==> src/rtl/sdram_cmd_sched.sv <==
// SDRAM command scheduler: arbitrates the activate, read, write and refresh
// sequence generators over one command bus and owns the periodic refresh timer.
module sdram_cmd_sched #(
    parameter int REF_PERIOD = 780,
    parameter int CW         = $clog2(REF_PERIOD)
) (
    input  logic       clk,
    input  logic       rst,
    input  logic       rd_req,
    input  logic       wr_req,
    output logic       rd_ack,
    output logic       wr_ack,
    output logic       start_act,
    output logic       start_rd,
    output logic       start_wr,
    output logic       start_ref,
    input  logic       done_act,
    input  logic       done_rd,
    input  logic       done_wr,
    input  logic       done_ref,
    input  logic [3:0] cmd_act,
    input  logic [3:0] cmd_rd,
    input  logic [3:0] cmd_wr,
    input  logic [3:0] cmd_ref,
    output logic [3:0] command,
    output logic       busy,
    output logic       ref_overflow
);

    typedef enum logic [2:0] {
        S_IDLE, S_ACT, S_ACT_REL, S_RD, S_WR, S_REF, S_REL
    } state_t;

    typedef enum logic [1:0] {OWN_RD, OWN_WR, OWN_REF} owner_t;

    localparam logic          OP_RD      = 1'b0;
    localparam logic          OP_WR      = 1'b1;
    localparam logic [CW-1:0] REF_RELOAD = CW'(REF_PERIOD - 1);

    state_t        r_state;
    state_t        w_next_state;
    owner_t        r_owner;
    logic          r_op;
    logic          r_last_op;
    logic          w_grant;
    logic          w_grant_op;
    logic [CW-1:0] r_ref_cnt;
    logic          r_ref_pending;
    logic          r_ref_overflow;
    logic          w_ref_expire;
    logic          w_ref_clear;
    logic          w_owner_done;
    logic [3:0]    w_command;

    assign w_ref_expire = (r_ref_cnt == '0);
    assign w_ref_clear  = (r_state == S_REF) && done_ref;

    // An expiry that lands on the clearing cycle re-arms the request instead
    // of counting as an overflow.
    always_ff @(posedge clk or posedge rst) begin
        if (rst) begin
            r_ref_cnt      <= REF_RELOAD;
            r_ref_pending  <= 1'b0;
            r_ref_overflow <= 1'b0;
        end else begin
            // NOTE: clocked state uses non-blocking assignments so every
            // register samples pre-edge values regardless of statement order.
            r_ref_cnt <= w_ref_expire ? REF_RELOAD : r_ref_cnt - CW'(1);
            if (w_ref_expire) begin
                r_ref_pending <= 1'b1;
                if (r_ref_pending && !w_ref_clear) begin
                    r_ref_overflow <= 1'b1;
                end
            end else if (w_ref_clear) begin
                r_ref_pending <= 1'b0;
            end
        end
    end

    always_comb begin
        w_owner_done = 1'b0;
        case (r_owner)
            OWN_RD:  w_owner_done = done_rd;
            OWN_WR:  w_owner_done = done_wr;
            OWN_REF: w_owner_done = done_ref;
            default: w_owner_done = 1'b0;
        endcase
    end

    always_comb begin
        // NOTE: every output of this block gets a default first, so no path
        // through the case statement can infer a latch.
        w_next_state = r_state;
        w_grant      = 1'b0;
        w_grant_op   = r_op;
        case (r_state)
            S_IDLE: begin
                if (r_ref_pending) begin
                    w_next_state = S_REF;
                end else if (rd_req || wr_req) begin
                    w_grant      = 1'b1;
                    w_next_state = S_ACT;
                    if (rd_req && wr_req) begin
                        w_grant_op = (r_last_op == OP_WR) ? OP_RD : OP_WR;
                    end else begin
                        w_grant_op = rd_req ? OP_RD : OP_WR;
                    end
                end
            end
            S_ACT:     if (done_act) w_next_state = S_ACT_REL;
            S_ACT_REL: if (!done_act) w_next_state = (r_op == OP_RD) ? S_RD : S_WR;
            S_RD:      if (done_rd) w_next_state = S_REL;
            S_WR:      if (done_wr) w_next_state = S_REL;
            S_REF:     if (done_ref) w_next_state = S_REL;
            S_REL:     if (!w_owner_done) w_next_state = S_IDLE;
            default:   w_next_state = S_IDLE;
        endcase
    end

    // The owner is tracked while a generator runs so REL knows whose done to
    // wait on and whose command to keep on the bus.
    always_ff @(posedge clk or posedge rst) begin
        if (rst) begin
            r_state   <= S_IDLE;
            r_op      <= OP_RD;
            r_last_op <= OP_WR;
            r_owner   <= OWN_RD;
        end else begin
            r_state <= w_next_state;
            if (w_grant) begin
                r_op      <= w_grant_op;
                r_last_op <= w_grant_op;
            end
            case (r_state)
                S_RD:    r_owner <= OWN_RD;
                S_WR:    r_owner <= OWN_WR;
                S_REF:   r_owner <= OWN_REF;
                default: r_owner <= r_owner;
            endcase
        end
    end

    always_comb begin
        w_command = 4'h0;
        case (r_state)
            S_ACT, S_ACT_REL: w_command = cmd_act;
            S_RD:             w_command = cmd_rd;
            S_WR:             w_command = cmd_wr;
            S_REF:            w_command = cmd_ref;
            S_REL: begin
                case (r_owner)
                    OWN_RD:  w_command = cmd_rd;
                    OWN_WR:  w_command = cmd_wr;
                    OWN_REF: w_command = cmd_ref;
                    default: w_command = 4'h0;
                endcase
            end
            default:          w_command = 4'h0;
        endcase
    end

    assign start_act    = (r_state == S_ACT);
    assign start_rd     = (r_state == S_RD);
    assign start_wr     = (r_state == S_WR);
    assign start_ref    = (r_state == S_REF);
    assign rd_ack       = (r_state == S_RD) && done_rd;
    assign wr_ack       = (r_state == S_WR) && done_wr;
    assign busy         = (r_state != S_IDLE);
    assign command      = w_command;
    assign ref_overflow = r_ref_overflow;

endmodule

==> config.mk <==
export PLATFORM = asap7
export DESIGN_NAME = sdram_cmd_sched
export DESIGN_NICKNAME = d
export VERILOG_FILES = /design/src/rtl/sdram_cmd_sched.sv
export SDC_FILE = /design/constraint.sdc
export NUM_CORES = 1
export LEC_CHECK = 0
export ABC_AREA = 1
export ABC_CLOCK_PERIOD_IN_PS = 220
export BUFFER_PORTS_ARGS = -buffer_cell BUFx2_ASAP7_75t_R
export CORE_UTILIZATION = 50
export CORNER = BC
export CTS_CLUSTER_SIZE = 16
export DETAILED_ROUTE_END_ITERATION = 8
export GPL_ROUTABILITY_DRIVEN = 1
export HOLD_SLACK_MARGIN = 15.0
export PLACE_DENSITY = 0.74
export REMOVE_ABC_BUFFERS = 1
export SYNTH_ARGS = -nofsm -noshare
export SYNTH_HDL_FRONTEND = slang
export SYNTH_SLANG_ARGS = --single-unit
==> constraint.sdc <==
# times in ps, capacitances in fF
create_clock -name clk -period 220 [get_ports clk]
set_input_delay 22 -clock clk [delete_from_list [all_inputs] [get_ports clk]]
set_output_delay 22 -clock clk [all_outputs]
set_load 10 [all_outputs]
==> asap7_excerpts/config.mk <==
# Some lines of asap7/config.mk
# The design's config.mk overrides what is set with ?=.
export DONT_USE_CELLS          = *x1p*_ASAP7* *xp*_ASAP7*
export DONT_USE_CELLS          += SDF* ICG*
export PLACE_DENSITY ?= 0.60
export MIN_ROUTING_LAYER       ?= M2
export MIN_CLK_ROUTING_LAYER   ?= M4
export MAX_ROUTING_LAYER       ?= M7
==> asap7_excerpts/tech.lef <==
# Some lines of asap7/lef/asap7_tech_1x_201209.lef
LAYER M2
  TYPE ROUTING ;
  DIRECTION HORIZONTAL ;
  WIDTH 0.018 ;
  PITCH 0.045 0.036 ;
END M2
LAYER M3
  TYPE ROUTING ;
  DIRECTION VERTICAL ;
  PITCH 0.036 ;
  WIDTH 0.018 ;
END M3
LAYER M4
  TYPE ROUTING ;
  DIRECTION HORIZONTAL ;
  PITCH 0.048 ;
  WIDTH 0.024 ;
END M4
LAYER M5
  TYPE ROUTING ;
  DIRECTION VERTICAL ;
  PITCH 0.048 ;
  WIDTH 0.024 ;
END M5
LAYER M6
  TYPE ROUTING ;
  DIRECTION HORIZONTAL ;
  PITCH 0.064 ;
  WIDTH 0.032 ;
END M6
LAYER M7
  TYPE ROUTING ;
  DIRECTION VERTICAL ;
  PITCH 0.064 ;
  WIDTH 0.032 ;
  TYPE ROUTING ;
  DIRECTION VERTICAL ;
END M7
# Some lines of asap7/lef/asap7sc7p5t_28_R_1x_220121a.lef
SITE asap7sc7p5t
  CLASS CORE ;
  SIZE 0.054 BY 0.270 ;
END asap7sc7p5t
==> asap7_excerpts/setRC.tcl <==
# Some lines of asap7/setRC.tcl
# Resistance in kohm and capacitance in fF, per um of wire. Final timing uses extracted values instead.
set_layer_rc -layer M2 -resistance 4.62311E-02 -capacitance 1.84542E-01
set_layer_rc -layer M3 -resistance 3.63251E-02 -capacitance 1.53955E-01
set_layer_rc -layer M4 -resistance 2.03083E-02 -capacitance 1.89434E-01
set_layer_rc -layer M5 -resistance 1.93005E-02 -capacitance 1.71593E-01
set_layer_rc -layer M6 -resistance 1.18619E-02 -capacitance 1.76146E-01
set_layer_rc -layer M7 -resistance 1.25311E-02 -capacitance 1.47030E-01
set_wire_rc -signal -resistance 3.23151E-02 -capacitance 1.73323E-01
set_wire_rc -clock -resistance 5.13971E-02 -capacitance 1.44549E-01
==> asap7_excerpts/cells.lib <==
/* An excerpt, not the whole library; the values are those that the flow read. Cells: for some kinds
   of gate, the type with the most total area after synthesis (run 1). Some cells of the worst setup
   path after layout (run 1) are included. Delay tables are given for some arcs of that path, cut to
   the rows and columns near its slews and loads. Where several tables fit an arc's edges, the
   slowest sets its delay; tables that set no delay on this path are left out. All files have the
   units and conditions of the first. Everything else is left out. */
/* asap7/lib/NLDM/asap7sc7p5t_AO_RVT_FF_nldm_211120.lib.gz */
library (asap7sc7p5t_AO_RVT_FF_nldm_211120) {
  delay_model : table_lookup;
  capacitive_load_unit (1,ff);
  leakage_power_unit : "1pW";
  time_unit : "1ps";
  voltage_unit : "1V";
  nom_temperature : 0;
  nom_voltage : 0.77;
  operating_conditions (PVT_0P77V_0C) {
    process : 1;
    temperature : 0;
    voltage : 0.77;
  }
  lu_table_template (delay_template_7x7_x1) {
    variable_1 : input_net_transition;
    variable_2 : total_output_net_capacitance;
  }
  cell (AOI22x1_ASAP7_75t_R) {
    area : 0.1458;
    pin (Y) {
      direction : output;
      function : "(!A1 * !B1) + (!A1 * !B2) + (!A2 * !B1) + (!A2 * !B2)";
      max_capacitance : 46.08;
      timing () {
        related_pin : "B1";
        timing_sense : negative_unate;
        timing_type : combinational;
        when : "(!A1 * A2 * B2)";
        cell_rise (delay_template_7x7_x1) {
          index_1 ("10, 20, 40");
          index_2 ("0.72, 1.44");
          values ( \
            "10.5773, 12.4419", \
            "12.6833, 14.7445", \
            "15.7451, 18.2002" \
          );
        }
      }
    }
    pin (A1) {
      direction : input;
      capacitance : 1.19891;
    }
    pin (A2) {
      direction : input;
      capacitance : 1.33496;
    }
    pin (B1) {
      direction : input;
      capacitance : 1.10319;
    }
    pin (B2) {
      direction : input;
      capacitance : 1.24856;
    }
  }
}
/* asap7/lib/NLDM/asap7sc7p5t_INVBUF_RVT_FF_nldm_220122.lib.gz */
library (asap7sc7p5t_INVBUF_RVT_FF_nldm_211120) {
  lu_table_template (delay_template_7x7_x1) {
    variable_1 : input_net_transition;
    variable_2 : total_output_net_capacitance;
  }
  cell (BUFx6f_ASAP7_75t_R) {
    area : 0.1458;
    pin (Y) {
      direction : output;
      function : "A";
      max_capacitance : 184.32;
      timing () {
        related_pin : "A";
        timing_sense : positive_unate;
        timing_type : combinational;
        cell_fall (delay_template_7x7_x1) {
          index_1 ("10, 20");
          index_2 ("2.88, 5.76, 11.52");
          values ( \
            "13.3651, 14.9841, 17.745", \
            "16.4406, 18.0847, 20.795" \
          );
        }
      }
    }
    pin (A) {
      direction : input;
      capacitance : 1.33316;
    }
  }
  cell (INVx8_ASAP7_75t_R) {
    area : 0.1458;
    pin (Y) {
      direction : output;
      function : "!A";
      max_capacitance : 368.64;
      timing () {
        related_pin : "A";
        timing_sense : negative_unate;
        timing_type : combinational;
        cell_fall (delay_template_7x7_x1) {
          index_1 ("10, 20");
          index_2 ("5.76, 11.52");
          values ( \
            "6.00234, 8.15963", \
            "7.46872, 10.2705" \
          );
        }
      }
    }
    pin (A) {
      direction : input;
      capacitance : 5.12139;
    }
  }
}
/* asap7/lib/NLDM/asap7sc7p5t_OA_RVT_FF_nldm_211120.lib.gz */
library (asap7sc7p5t_OA_RVT_FF_nldm_211120) {
  lu_table_template (delay_template_7x7_x1) {
    variable_1 : input_net_transition;
    variable_2 : total_output_net_capacitance;
  }
  cell (OA21x2_ASAP7_75t_R) {
    area : 0.10206;
    pin (Y) {
      direction : output;
      function : "(A1 * B) + (A2 * B)";
      max_capacitance : 92.16;
      timing () {
        related_pin : "B";
        timing_sense : positive_unate;
        timing_type : combinational;
        when : "(A1 * !A2)";
        cell_rise (delay_template_7x7_x1) {
          index_1 ("5, 10, 20, 40");
          index_2 ("1.44, 2.88, 5.76");
          values ( \
            "16.2206, 18.7715, 23.1502", \
            "17.1387, 19.688, 24.067", \
            "18.9316, 21.4773, 25.8598", \
            "21.713, 24.3251, 28.7729" \
          );
        }
      }
    }
    pin (A1) {
      direction : input;
      capacitance : 0.618357;
    }
    pin (A2) {
      direction : input;
      capacitance : 0.64849;
    }
    pin (B) {
      direction : input;
      capacitance : 0.636321;
    }
  }
}
/* asap7/lib/NLDM/asap7sc7p5t_SIMPLE_RVT_FF_nldm_211120.lib.gz */
library (asap7sc7p5t_SIMPLE_RVT_FF_nldm_250407) {
  lu_table_template (delay_template_7x7) {
    variable_1 : input_net_transition;
    variable_2 : total_output_net_capacitance;
  }
  cell (NAND2x1_ASAP7_75t_R) {
    area : 0.08748;
    cell_leakage_power : 73.0228;
    leakage_power () {
      value : 73.0228;
    }
    pin (Y) {
      direction : output;
      function : "(!A) + (!B)";
      max_capacitance : 46.08;
    }
    pin (A) {
      direction : input;
      capacitance : 1.07898;
    }
    pin (B) {
      direction : input;
      capacitance : 1.08055;
    }
  }
  cell (NAND3x1_ASAP7_75t_R) {
    area : 0.16038;
    pin (Y) {
      direction : output;
      function : "(!A) + (!B) + (!C)";
      max_capacitance : 46.08;
      timing () {
        related_pin : "A";
        timing_sense : negative_unate;
        timing_type : combinational;
        cell_fall (delay_template_7x7) {
          index_1 ("5, 10");
          index_2 ("0.72, 1.44, 2.88");
          values ( \
            "5.3722, 6.86882, 9.77808", \
            "6.50091, 8.26124, 11.1899" \
          );
        }
      }
    }
    pin (A) {
      direction : input;
      capacitance : 1.42068;
    }
    pin (B) {
      direction : input;
      capacitance : 1.38196;
    }
    pin (C) {
      direction : input;
      capacitance : 1.33341;
    }
  }
  cell (NOR2x1_ASAP7_75t_R) {
    area : 0.08748;
    cell_leakage_power : 45.8729;
    leakage_power () {
      value : 45.8729;
    }
    pin (Y) {
      direction : output;
      function : "(!A * !B)";
      max_capacitance : 46.08;
    }
    pin (A) {
      direction : input;
      capacitance : 1.08944;
    }
    pin (B) {
      direction : input;
      capacitance : 1.10419;
    }
  }
}
/* asap7/lib/NLDM/asap7sc7p5t_SEQ_RVT_FF_nldm_220123.lib */
library (asap7sc7p5t_SEQ_RVT_FF_nldm_220123) {
  lu_table_template (delay_template_7x7) {
    variable_1 : input_net_transition;
    variable_2 : total_output_net_capacitance;
  }
  cell (DFFASRHQNx1_ASAP7_75t_R) {
    area : 0.37908;
    leakage_power () {
      value : 190.671;
    }
    pin (QN) {
      direction : output;
      function : "IQN";
      max_capacitance : 46.08;
      timing () {
        related_pin : "CLK";
        timing_sense : non_unate;
        timing_type : rising_edge;
        cell_rise (delay_template_7x7) {
          index_1 ("20, 40");
          index_2 ("0.72, 1.44, 2.88");
          values ( \
            "41.1668, 44.7092, 50.5411", \
            "45.1073, 48.6359, 54.4694" \
          );
        }
      }
    }
    pin (CLK) {
      direction : input;
      capacitance : 0.503152;
    }
    pin (D) {
      direction : input;
      capacitance : 0.623429;
    }
    pin (RESETN) {
      direction : input;
      capacitance : 0.802909;
    }
    pin (SETN) {
      direction : input;
      capacitance : 1.16446;
    }
    ff (IQN,IQNN) {
      clear : "!SETN";
      clocked_on : "CLK";
      next_state : "!D";
      preset : "!RESETN";
    }
  }
}
# The excerpt's cells in the synthesized netlist (run 1)
synth_cells_by_type:
  columns: ["cell_type", "n", "area_um2"]
  rows:
  - ["DFFASRHQNx1", 19, 7.203]
  - ["NAND2x1", 21, 1.837]
  - ["NAND3x1", 9, 1.443]
  - ["NOR2x1", 15, 1.312]
  - ["AOI22x1", 4, 0.583]
  - ["OA21x2", 5, 0.510]
  - ["BUFx6f", 1, 0.146]
  - ["INVx8", 1, 0.146]
  - ["other types (23)", 106, 10.877]
  - ["all cells", 181, 24.057]

# Cell delays on the worst setup path of the routed design (run 1)
# With extracted wires. A load is pins plus wire; the timer also models wire resistance, so a delay can differ from the table's value at that load.
layout_launch:
  kind: "register to output"
  launch_clock_arrival_ps: 34.2
layout_arcs:
  columns: ["cell_type", "arc", "edge_in_out", "input_wire_delay_ps", "input_transition_ps", "output_load_fF", "arc_delay_ps"]
  rows:
  - ["DFFASRHQNx1", "CLK -> QN", "rise -> rise", 0.0, 26.0, 1.36, 45.5]
  - ["BUFx6f", "A -> Y", "rise -> rise", 0.1, 17.7, 11.32, 18.7]
  - ["INVx8", "A -> Y", "rise -> fall", 1.5, 16.3, 4.95, 6.4]
  - ["NAND2x2", "B -> Y", "fall -> rise", 0.6, 7.8, 6.51, 14.1]
  - ["NOR2x2", "A -> Y", "rise -> fall", 0.5, 25.3, 6.59, 18.6]
  - ["AOI22x1", "B1 -> Y", "fall -> rise", 1.9, 25.4, 0.79, 13.7]
  - ["OA21x2", "B -> Y", "rise -> rise", 0.1, 15.1, 1.48, 18.1]
  - ["NAND3x1", "A -> Y", "rise -> fall", 0.1, 8.8, 1.39, 7.8]
  - ["BUFx6f", "A -> Y", "fall -> fall", 0.1, 11.7, 10.14, 17.2]
layout_path_end:
  t_arrival_ps: 199.8
  required_time_ps: 198.0
  path_slack_ps: -1.8

==> flow_summary.toml, run 1 <==
[outcome]
status = "finished, violations left"
violations = "negative setup slack"

[grt]
grt.overflow.total = 0
grt_pass1_vias = 1713
grt_pass1_wl_um = 752
grt_max_degree = 20
grt_use_total_pct = 7.37

[worst_setup_path]
rr_worst_depth = 11
worstReg2RegEnd = "r_state[0]$_DFFE_PP0P_"
start_kind = "flip-flop"
critPathKind = "flip-flop to primary output"
rrSetupSlack_ps = 16
worstPathArrival_ps = 200
cpLargestDelayFamily = "flip-flops"
regToRegStartpoint = "r_state[2]$_DFFE_PP0P_"
worstPathMaxFanout = 5
crit_slowest_cell = "DFFASRHQNx1"
cp_common_cell = "BUFx6f"
worstSetupEndpointType = "primary output"
slowest_delay_ps = 45
path_cells = "BUFx6f -> INVx8 -> NAND2x2 -> NOR2x2 -> AOI22x1 -> OA21x2 -> NAND3x1 -> BUFx6f"
required_ps = 198
cp_num_buf_inv = 3

[clocking]
cts_root_buffer = "BUFx2"
clkLatencyLatePin_ps = 34
h-tree-depth = 1
clockBufferDepth = 2
cts.sinks = 19
tritoncts = "built"
numCtsBuffers = 3
cts.clk_slew.worst_paths_ps = 26

[place]
port_buffers = 35
gp_congestion = 0.527
hpwl_um = 350
placed_cells = 284

[final_layout]
fillerInstances = 258
fin_nets = 286
final_cells = 311
syn_to_final_growth_pct = 31.7
antenna_cells = 0
final_layout_size_suffix_gt1_share_pct = 41.8
utilization_pct = 68.4

[timing]
skew_ps = 3.04
finalCritPeriodShare_pct = 101
fmax_mhz = 4510
rsz0062_at_grt = "yes"
finalCriticalPeriod_ps = 222
layout_setup_ws_ps = -1.80
holdWs_ps = 18.3
max_slew.worst_pin.slew_ps = 128
finalSetupViolations = 4
drv_slew = 0
finalHoldViolCount = 0
fin_tns_setup_ps = -5.40
timing.slew.headroom_pct = 60.1

[floorplanning]
coreArea_sq_um = 46.3
initial_core_util_pct = 52.0
num_io_pins = 36
die_area_sq_um = 79.9
die_w_um = 8.94
rows = 25
die_height_um = 8.94

[logic_synthesis]
async_flop_share_pct = 100
synthTopCellsByCount = "INVx1, NAND2x1, DFFASRHQNx1, NOR2x1, AND3x1"
synth-seq-cells = 19
ys_warn_count = 1
yosysTopAreaCellShare_pct = 29.9
yosys.area.top_type = "DFFASRHQNx1"
syn_inst = 181
netlist-cell-type-count = 31
synthesis.area_sq_um = 24.1
syn_avg_cell_area_sq_um = 0.133
ys_seq_area_share_pct = 29.9
synthTopCellsByArea = "DFFASRHQNx1, NAND2x1, NAND3x1, NOR2x1, OAI21x1"
synth-main-ff-cell = "DFFASRHQNx1"

[routing]
avgViaCountPerCell = 5.70
wl_m4_um = 46
dr.first_iter.drc_count = 22
m2_length_um = 160
first_pass_iters = 3
ant_nets = 0
wire_per_inst_um = 1.50
drc_errors = 0
routed-wl-m3_um = 248
via_count = 1772
routed_wl_um = 465

[job]
max-cap-violations = 0

[min_path]
min_path_type = "input port to flip-flop"
hold_start = "wr_req"
min_delay_path_depth = 3
holdPathEnd = "r_last_op$_DFFE_PP1P_"

[power_and_ir_drop]
p_per_area_mw_per_mm2 = 37900
peakVddDrop_uv = 8010
power.leakage_nw = 18.8
## flip-flops by register name, indices dropped and copies added (netlist names)
signal / count
ref_overflow: 1
r_ref_cnt: 10
r_ref_pending: 1
r_last_op: 1
r_state: 3
r_owner: 2
r_op: 1
## worst max path at each step
stage                           start         end  cells after the start
6_report       r_state[2]$_DFFE_PP0P_  command[2]                      8
3_3_place_gp   r_state[1]$_DFFE_PP0P_  command[0]                      5
4_1_cts        r_state[2]$_DFFE_PP0P_  command[2]                      8
2_1_floorplan  r_state[0]$_DFFE_PP0P_  command[0]                      6
3_5_place_dp   r_state[0]$_DFFE_PP0P_  command[2]                      7
5_1_grt        r_state[2]$_DFFE_PP0P_  command[2]                      8
## through the flow
step	worst slack, ps	cell area (sq um)	total power (W)
floorplan	-24.5	23.9	0.000823
global placement	14.3	28.5	0.000948
detailed placement	13.2	28.5	0.000950
CTS	-1.65	31.2	0.00117
global route	-5.66	31.7	0.00124
finish	-1.80	31.7	0.00120
## cells in the final DEF, fill, tap and decap left out, types with 6 or more instances in the layout
cell type,instances
BUFx2,35
INVx1,21
NAND2x1,20
BUFx3,20
DFFASRHQNx1,19
TIEHIx1,19
NOR2x1,13
OAI21x1,11
AND3x1,11
AO21x1,10
BUFx6f,10
NOR2x2,9
NAND3x1,9
AOI21x1,7
NAND2x2,6
AND2x2,6
## layout make-up
cell class | count | area, sq um | area share, %
Clock inverter | 1 | 0.0875 | 0.276
Tie cell | 19 | 0.831 | 2.62
Tap cell | 50 | 1.46 | 4.60
Multi-Input combinational cell | 128 | 14.7 | 46.3
Inverter | 27 | 1.43 | 4.51
Timing Repair Buffer | 64 | 5.77 | 18.2
Clock buffer | 3 | 0.219 | 0.690
Sequential cell | 19 | 7.20 | 22.7
## repair_timing
action,CTS,global route
setup buffers,16,5
resized for setup,17,2
endpoints found under the hold margin,15,0
setup endpoints to repair,5,5
cloned,0,0
pin swaps,9,6
hold buffers,2,0
## cells by family (layout without fill, tap and decap cells)
family / Yosys count / after routing / share of synthesized area [%]
and+or+nand+nor: 82 / 82 / 37.6
AOI/OAI and AO/OA: 39 / 39 / 17.9
buffers and inverters: 33 / 95 / 9.64
DFF: 19 / 19 / 29.9
xor gates and xnor gates: 7 / 7 / 4.67
other: 1 / 19 / 0.182
## report_power, final
group / switching, W / total, W / internal [W]
registers: 0.0000256 / 0.000177 / 0.000151
clock network: 0.0000439 / 0.0000655 / 0.0000216
logic: 0.000561 / 0.000959 / 0.000398
## tightest hold or removal path: stages
cell,delay [ps]
BUFx2,13
OA21x2,14
AO32x1,18
## per-layer routing
metal	global-route usage (%)	part of all wire (%)	vias up
M7	0	0	-
M6	0	0	0
M5	1.54	1.9	0
M4	1.99	9.9	13
M3	17.2	53	81
M2	14.6	34	953
M1	-	-	725
No activity file was read; power rests on OpenSTA's default activity.
==> run 2, diff against run 1 <==
- CELL_PAD_IN_SITES_DETAIL_PLACEMENT: not set -> 1
- CELL_PAD_IN_SITES_GLOBAL_PLACEMENT: not set -> 1
- CORE_UTILIZATION: 50 -> 44
- PLACE_DENSITY: 0.74 -> not set
- PLACE_DENSITY_LB_ADDON: not set -> 0.1
==> run 2 against run 1 <==
Net effect: the run now ends clean; via count increased by 5.6%; count of clock-buffer cells in the layout rose by 1; sequential power grew 2%; register-to-register slack better by 2 ps; first-iteration DRC count is 45% higher; non-clock buffer count grew 6; worst hold slack got worse by 3.0 ps; combinational power up 4.1%; critical endpoint unchanged.
==> flow_summary.toml, run 2 (synthesis results as in run 1) <==
[final_layout]
top_register = "r_ref_cnt"
stdcell_area_sq_um = 32.3
final_layout_size_suffix_gt1_share_pct = 43.4
final_cell_mix = "BUFx2, BUFx3, INVx1"
final_common_cell = "BUFx2"
largest_reg_flops = 10
fin_nets = 292
biggestRegsByFlops = "r_ref_cnt x10, r_state x3, r_owner x2"
final_cells = 321
fillerInstances = 422
antenna_cells = 0
syn_to_final_growth_pct = 34.3

[worst_setup_path]
crit_cells = 8
worstReg2RegEnd = "r_state[2]$_DFFE_PP0P_"
worstPathArrival_ps = 196
crit_slowest_cell = "DFFASRHQNx1"
critPathKind = "flip-flop to primary output"
required_ps = 198
cpLargestDelayFamily = "buffers and inverters"
regToRegStartpoint = "r_state[0]$_DFFE_PP0P_"
rrSetupSlack_ps = 19
slowest_delay_ps = 51
worstSetupEndpointType = "primary output"
worstPathMaxFanout = 6
rr_worst_depth = 11
start_kind = "flip-flop"
cp_common_cell = "BUFx6f"
path_cells = "BUFx3 -> INVx4 -> BUFx6f -> NOR2x2 -> AOI22x1 -> OA21x2 -> NAND3x1 -> BUFx6f"
cp_num_buf_inv = 4

[routing]
dr.first_iter.drc_count = 32
first_pass_iters = 3
via_count = 1871
avgViaCountPerCell = 5.83
wire_per_inst_um = 1.81
routed_wl_um = 581
ant_nets = 0
drc_errors = 0

[place]
placed_cell_area_sq_um = 28.6
placed_cells = 288
dp_slack_ps = 7.54
hpwl_um = 414
gp_congestion = 0.531
port_buffers = 35

[power_and_ir_drop]
p_sw_w = 0.000648
seq_power_share_pct = 14.6
peakVddDrop_uv = 6640
p_comb_share_pct = 80.4
clockPowerShare_pct = 5.1
power.leakage_nw = 19.2
p_per_area_mw_per_mm2 = 38400
swShare_pct = 52.2
internal_power_w = 0.000594

[timing]
rsz0062_at_grt = "yes"
finalSetupViolations = 0
finalCritPeriodShare_pct = 99.0
finalCriticalPeriod_ps = 218
skew_ps = 2.38
fin_tns_setup_ps = 0
timing.slew.headroom_pct = 58.9
finalHoldViolCount = 0
fmax_mhz = 4590
holdWs_ps = 15.2
drv_slew = 0
max_slew.worst_pin.slew_ps = 131
layout_setup_ws_ps = 2.19

[floorplanning]
num_io_pins = 36
die_w_um = 9.39
initial_core_util_pct = 44.9
rows = 27
die_height_um = 9.39
die_area_sq_um = 88.2
coreArea_sq_um = 53.5

[grt]
grt_pass1_vias = 1837
grt_max_degree = 20
grt_use_total_pct = 7.44
grt.overflow.total = 0
grt_pass1_wl_um = 847

[clocking]
clockBufferDepth = 2
tritoncts = "built"
cts.clk_slew.worst_paths_ps = 23
h-tree-depth = 1
cts.sinks = 19
numCtsBuffers = 3
clkLatencyLatePin_ps = 33
cts_root_buffer = "BUFx2"

[min_path]
min_path_type = "input port to async pin"

[outcome]
status = "completed"

[job]
max-cap-violations = 0
[run 2: cell types whose count changed in the layout (fill, tap and decap cells not counted)]
| cell | change |
|---|---|
| AND3x2 | -1 |
| BUFx4f | -2 |
| BUFx2 | +1 |
| NOR2x1 | -1 |
| INVx3 | -1 |
| BUFx6f | -2 |
| NOR2x2 | +1 |
| AND3x4 | +1 |
| BUFx3 | +10 |
[run 2: stage by stage]
step | total power (W) | utilization (%)
after global routing | 0.00128 | 60.3
final | 0.00124 | 60.3
after global placement | 0.000949 | 53.4
after floorplan | 0.000823 | -
after CTS | 0.00114 | 57.2
after detailed placement | 0.000959 | 53.4
[run 2: worst max path at each step]
stage | startpoint | end | slack, ps
6_report | r_state[0]$_DFFE_PP0P_ | command[2] | 2
5_1_grt | r_state[0]$_DFFE_PP0P_ | command[1] | -6
4_1_cts | r_state[2]$_DFFE_PP0P_ | command[0] | 1
3_5_place_dp | r_state[1]$_DFFE_PP0P_ | command[1] | 8
3_3_place_gp | r_state[1]$_DFFE_PP0P_ | command[2] | 10
2_1_floorplan | r_state[0]$_DFFE_PP0P_ | command[0] | -25
[run 2: metal layers]
layer	global-route usage [%]	vias to the layer above	routed length (um)
M1	-	736	-
M2	15.3	1027	210
M3	16.4	83	317
M4	1.16	25	29
M5	2.92	0	24
M6	0	0	0
M7	0	-	0
[run 2: layout make-up]
type | instances | area [sq um] | share of cell area, %
Clock buffer | 4 | 0.292 | 0.903
Inverter | 27 | 1.44 | 4.47
Multi-Input combinational cell | 128 | 14.8 | 45.9
Sequential cell | 19 | 7.20 | 22.3
Tap cell | 54 | 1.57 | 4.87
Tie cell | 19 | 0.831 | 2.57
Timing Repair Buffer | 70 | 6.12 | 19.0
[run 2: power by group through the flow]
stage                Clock, W  Sequential, W  Combinational, W
floorplan                   0       0.000229          0.000594
global placement            0       0.000200          0.000749
detailed placement          0       0.000202          0.000757
CTS                 0.0000641       0.000180          0.000899
global route        0.0000677       0.000183           0.00103
finish              0.0000631       0.000181          0.000998
[run 2: what timing repair did]
item / 4_1_cts / 5_1_grt
gates resized for setup: 20 / 4
hold endpoints to repair: 2 / 0
endpoints found under the setup margin: 5 / 4
gates cloned: 0 / 0
hold buffers: 1 / 0
pin swaps: 10 / 16
setup buffers: 12 / 16
==> run 3, diff against run 2 <==
- ABC_CLOCK_PERIOD_IN_PS: 220 -> 180
- CORE_UTILIZATION: 44 -> 40
- MAX_ROUTING_LAYER: not set -> M5
- SLEW_MARGIN: not set -> 5
- clock period: 220 -> 180 ps (I/O delays scaled with it)
==> run 3 against run 2 <==
Net effect: critical path depth did not move; the run now ends with negative setup slack unresolved; non-clock buffer count rose by 9; via count fell by 0.11%.
==> flow_summary.toml, run 3 (synthesis results as in run 1) <==
[power_and_ir_drop]
power.leakage_nw = 21.6
power_w = 0.00157
p_per_area_mw_per_mm2 = 46100
peakVddDrop_uv = 7000

[grt]
grt_pass1_vias = 1882
grt_pass1_wl_um = 885
grt_use_total_pct = 9.12
grt_max_degree = 16
grt.overflow.total = 0

[clocking]
clockBufferDepth = 2
clkLatencyLatePin_ps = 34
h-tree-depth = 1
tritoncts = "built"
numCtsBuffers = 3
cts.clk_slew.worst_paths_ps = 25
cts_root_buffer = "BUFx2"
cts.sinks = 19

[worst_setup_path]
worstPathArrival_ps = 196
worstReg2RegEnd = "r_state[2]$_DFFE_PP0P_"
regToRegStartpoint = "r_state[2]$_DFFE_PP0P_"
critPathKind = "flip-flop to primary output"
path_cells = "BUFx6f -> INVx8 -> NAND2x2 -> NOR2x2 -> AOI22x1 -> OA21x2 -> NAND3x1 -> BUFx6f"
crit_end = "command[2]"
rr_worst_depth = 11
cp_common_cell = "BUFx6f"
slowest_delay_ps = 45
rrSetupSlack_ps = -18
worstPathMaxFanout = 5
critical_path.startpoint = "r_state[2]$_DFFE_PP0P_"
crit_slowest_cell = "DFFASRHQNx1"
required_ps = 162
worstSetupEndpointType = "primary output"
start_kind = "flip-flop"

[routing]
drc_errors = 0
first_pass_iters = 3
ant_nets = 0
routed_wl_um = 550
wire_per_inst_um = 1.66
via_count = 1869
avgViaCountPerCell = 5.63
dr.first_iter.drc_count = 19

[place]
port_buffers = 35
gp_congestion = 0.557
hpwl_um = 441
dp_slack_ps = -2.59

[floorplanning]
die_w_um = 9.76
die_height_um = 9.76
initial_core_util_pct = 41.2
die_area_sq_um = 95.2
num_io_pins = 36
coreArea_sq_um = 58.4
rows = 28

[timing]
fin_tns_setup_ps = -258
layout_setup_ws_ps = -34.0
rsz0062_at_grt = "yes"
finalSetupViolations = 14
finalCritPeriodShare_pct = 119
finalCriticalPeriod_ps = 214
drv_slew = 0
timing.slew.headroom_pct = 68.2
holdWs_ps = 14.8
max_slew.worst_pin.slew_ps = 102
finalHoldViolCount = 0
skew_ps = 3.42
fmax_mhz = 4670

[final_layout]
top_register = "r_ref_cnt"
final_cell_mix = "BUFx2, BUFx3, INVx1"
antenna_cells = 0
final_layout_size_suffix_gt1_share_pct = 44.9
largest_reg_flops = 10
biggestRegsByFlops = "r_ref_cnt x10, r_state x3, r_owner x2"
fin_nets = 301
syn_to_final_growth_pct = 41.7
fillerInstances = 442
final_common_cell = "BUFx2"

[outcome]
violations = "negative setup slack"
status = "finished, violations left"

[job]
max-cap-violations = 0

[min_path]
min_path_type = "input port to async pin"
[run 3: worst max-delay path, delay by kind of cell (launching register included)]
family                 cells  cell delay, ps
AO/OA/AOI/OAI              2              32
flip-flops                 1              45
AND/OR/NAND/NOR            3              39
buffers and inverters      3              42
[run 3: timing repair]
action,4_1_cts,5_1_grt
hold buffers,3,0
setup buffers,8,4
pin swaps,12,6
resized for setup,34,8
hold endpoints to repair,11,0
setup endpoints to repair,13,15
[run 3: layout make-up]
cell class                      count  area, sq um  area share [%]
Multi-Input combinational cell    128         14.8            43.5
Timing Repair Buffer               79         7.87            23.1
Sequential cell                    19         7.20            21.1
Tap cell                           56         1.63            4.79
Inverter                           27         1.44            4.23
Tie cell                           19        0.831            2.44
Clock buffer                        4        0.292           0.855
[run 3: power breakdown]
group / internal, W / switching, W
Sequential: 0.000184 / 0.0000253
Combinational: 0.000561 / 0.000722
Clock: 0.0000298 / 0.0000489
Total: 0.000775 / 0.000796
[run 3: per-layer routing]
metal  track usage, %  up-vias  wire length [um]
M1                  -      754                 -
M4               1.64       24                27
M3               15.1       73               301
M5               2.20        0                19
M6                  -        0                 0
M7                  -        -                 0
M2               14.8     1018               203
[run 3: worst min path at each step]
stage                                      endpoint  slack (ps)  cells past startpoint
after floorplan           r_ref_pending$_DFFE_PP0P_          29                      2
after global placement     ref_overflow$_DFFE_PP0P_          38                      1
after detailed placement   ref_overflow$_DFFE_PP0P_          37                      1
after CTS                          r_op$_DFFE_PP0P_          15                      3
after global routing         r_ref_cnt[7]$_DFF_PP0_          16                      3
final                        r_ref_cnt[7]$_DFF_PP0_          15                      3
[run 3: stage by stage]
| step | instance area (sq um) | std cells | util [%] |
|---|---|---|---|
| floorplan | 23.9 | 193 | - |
| global placement | 31.0 | 313 | 53.1 |
| detailed placement | 31.0 | 313 | 53.1 |
| CTS | 33.4 | 328 | 57.2 |
| global route | 34.1 | 332 | 58.4 |
| finish | 34.1 | 332 | 58.4 |
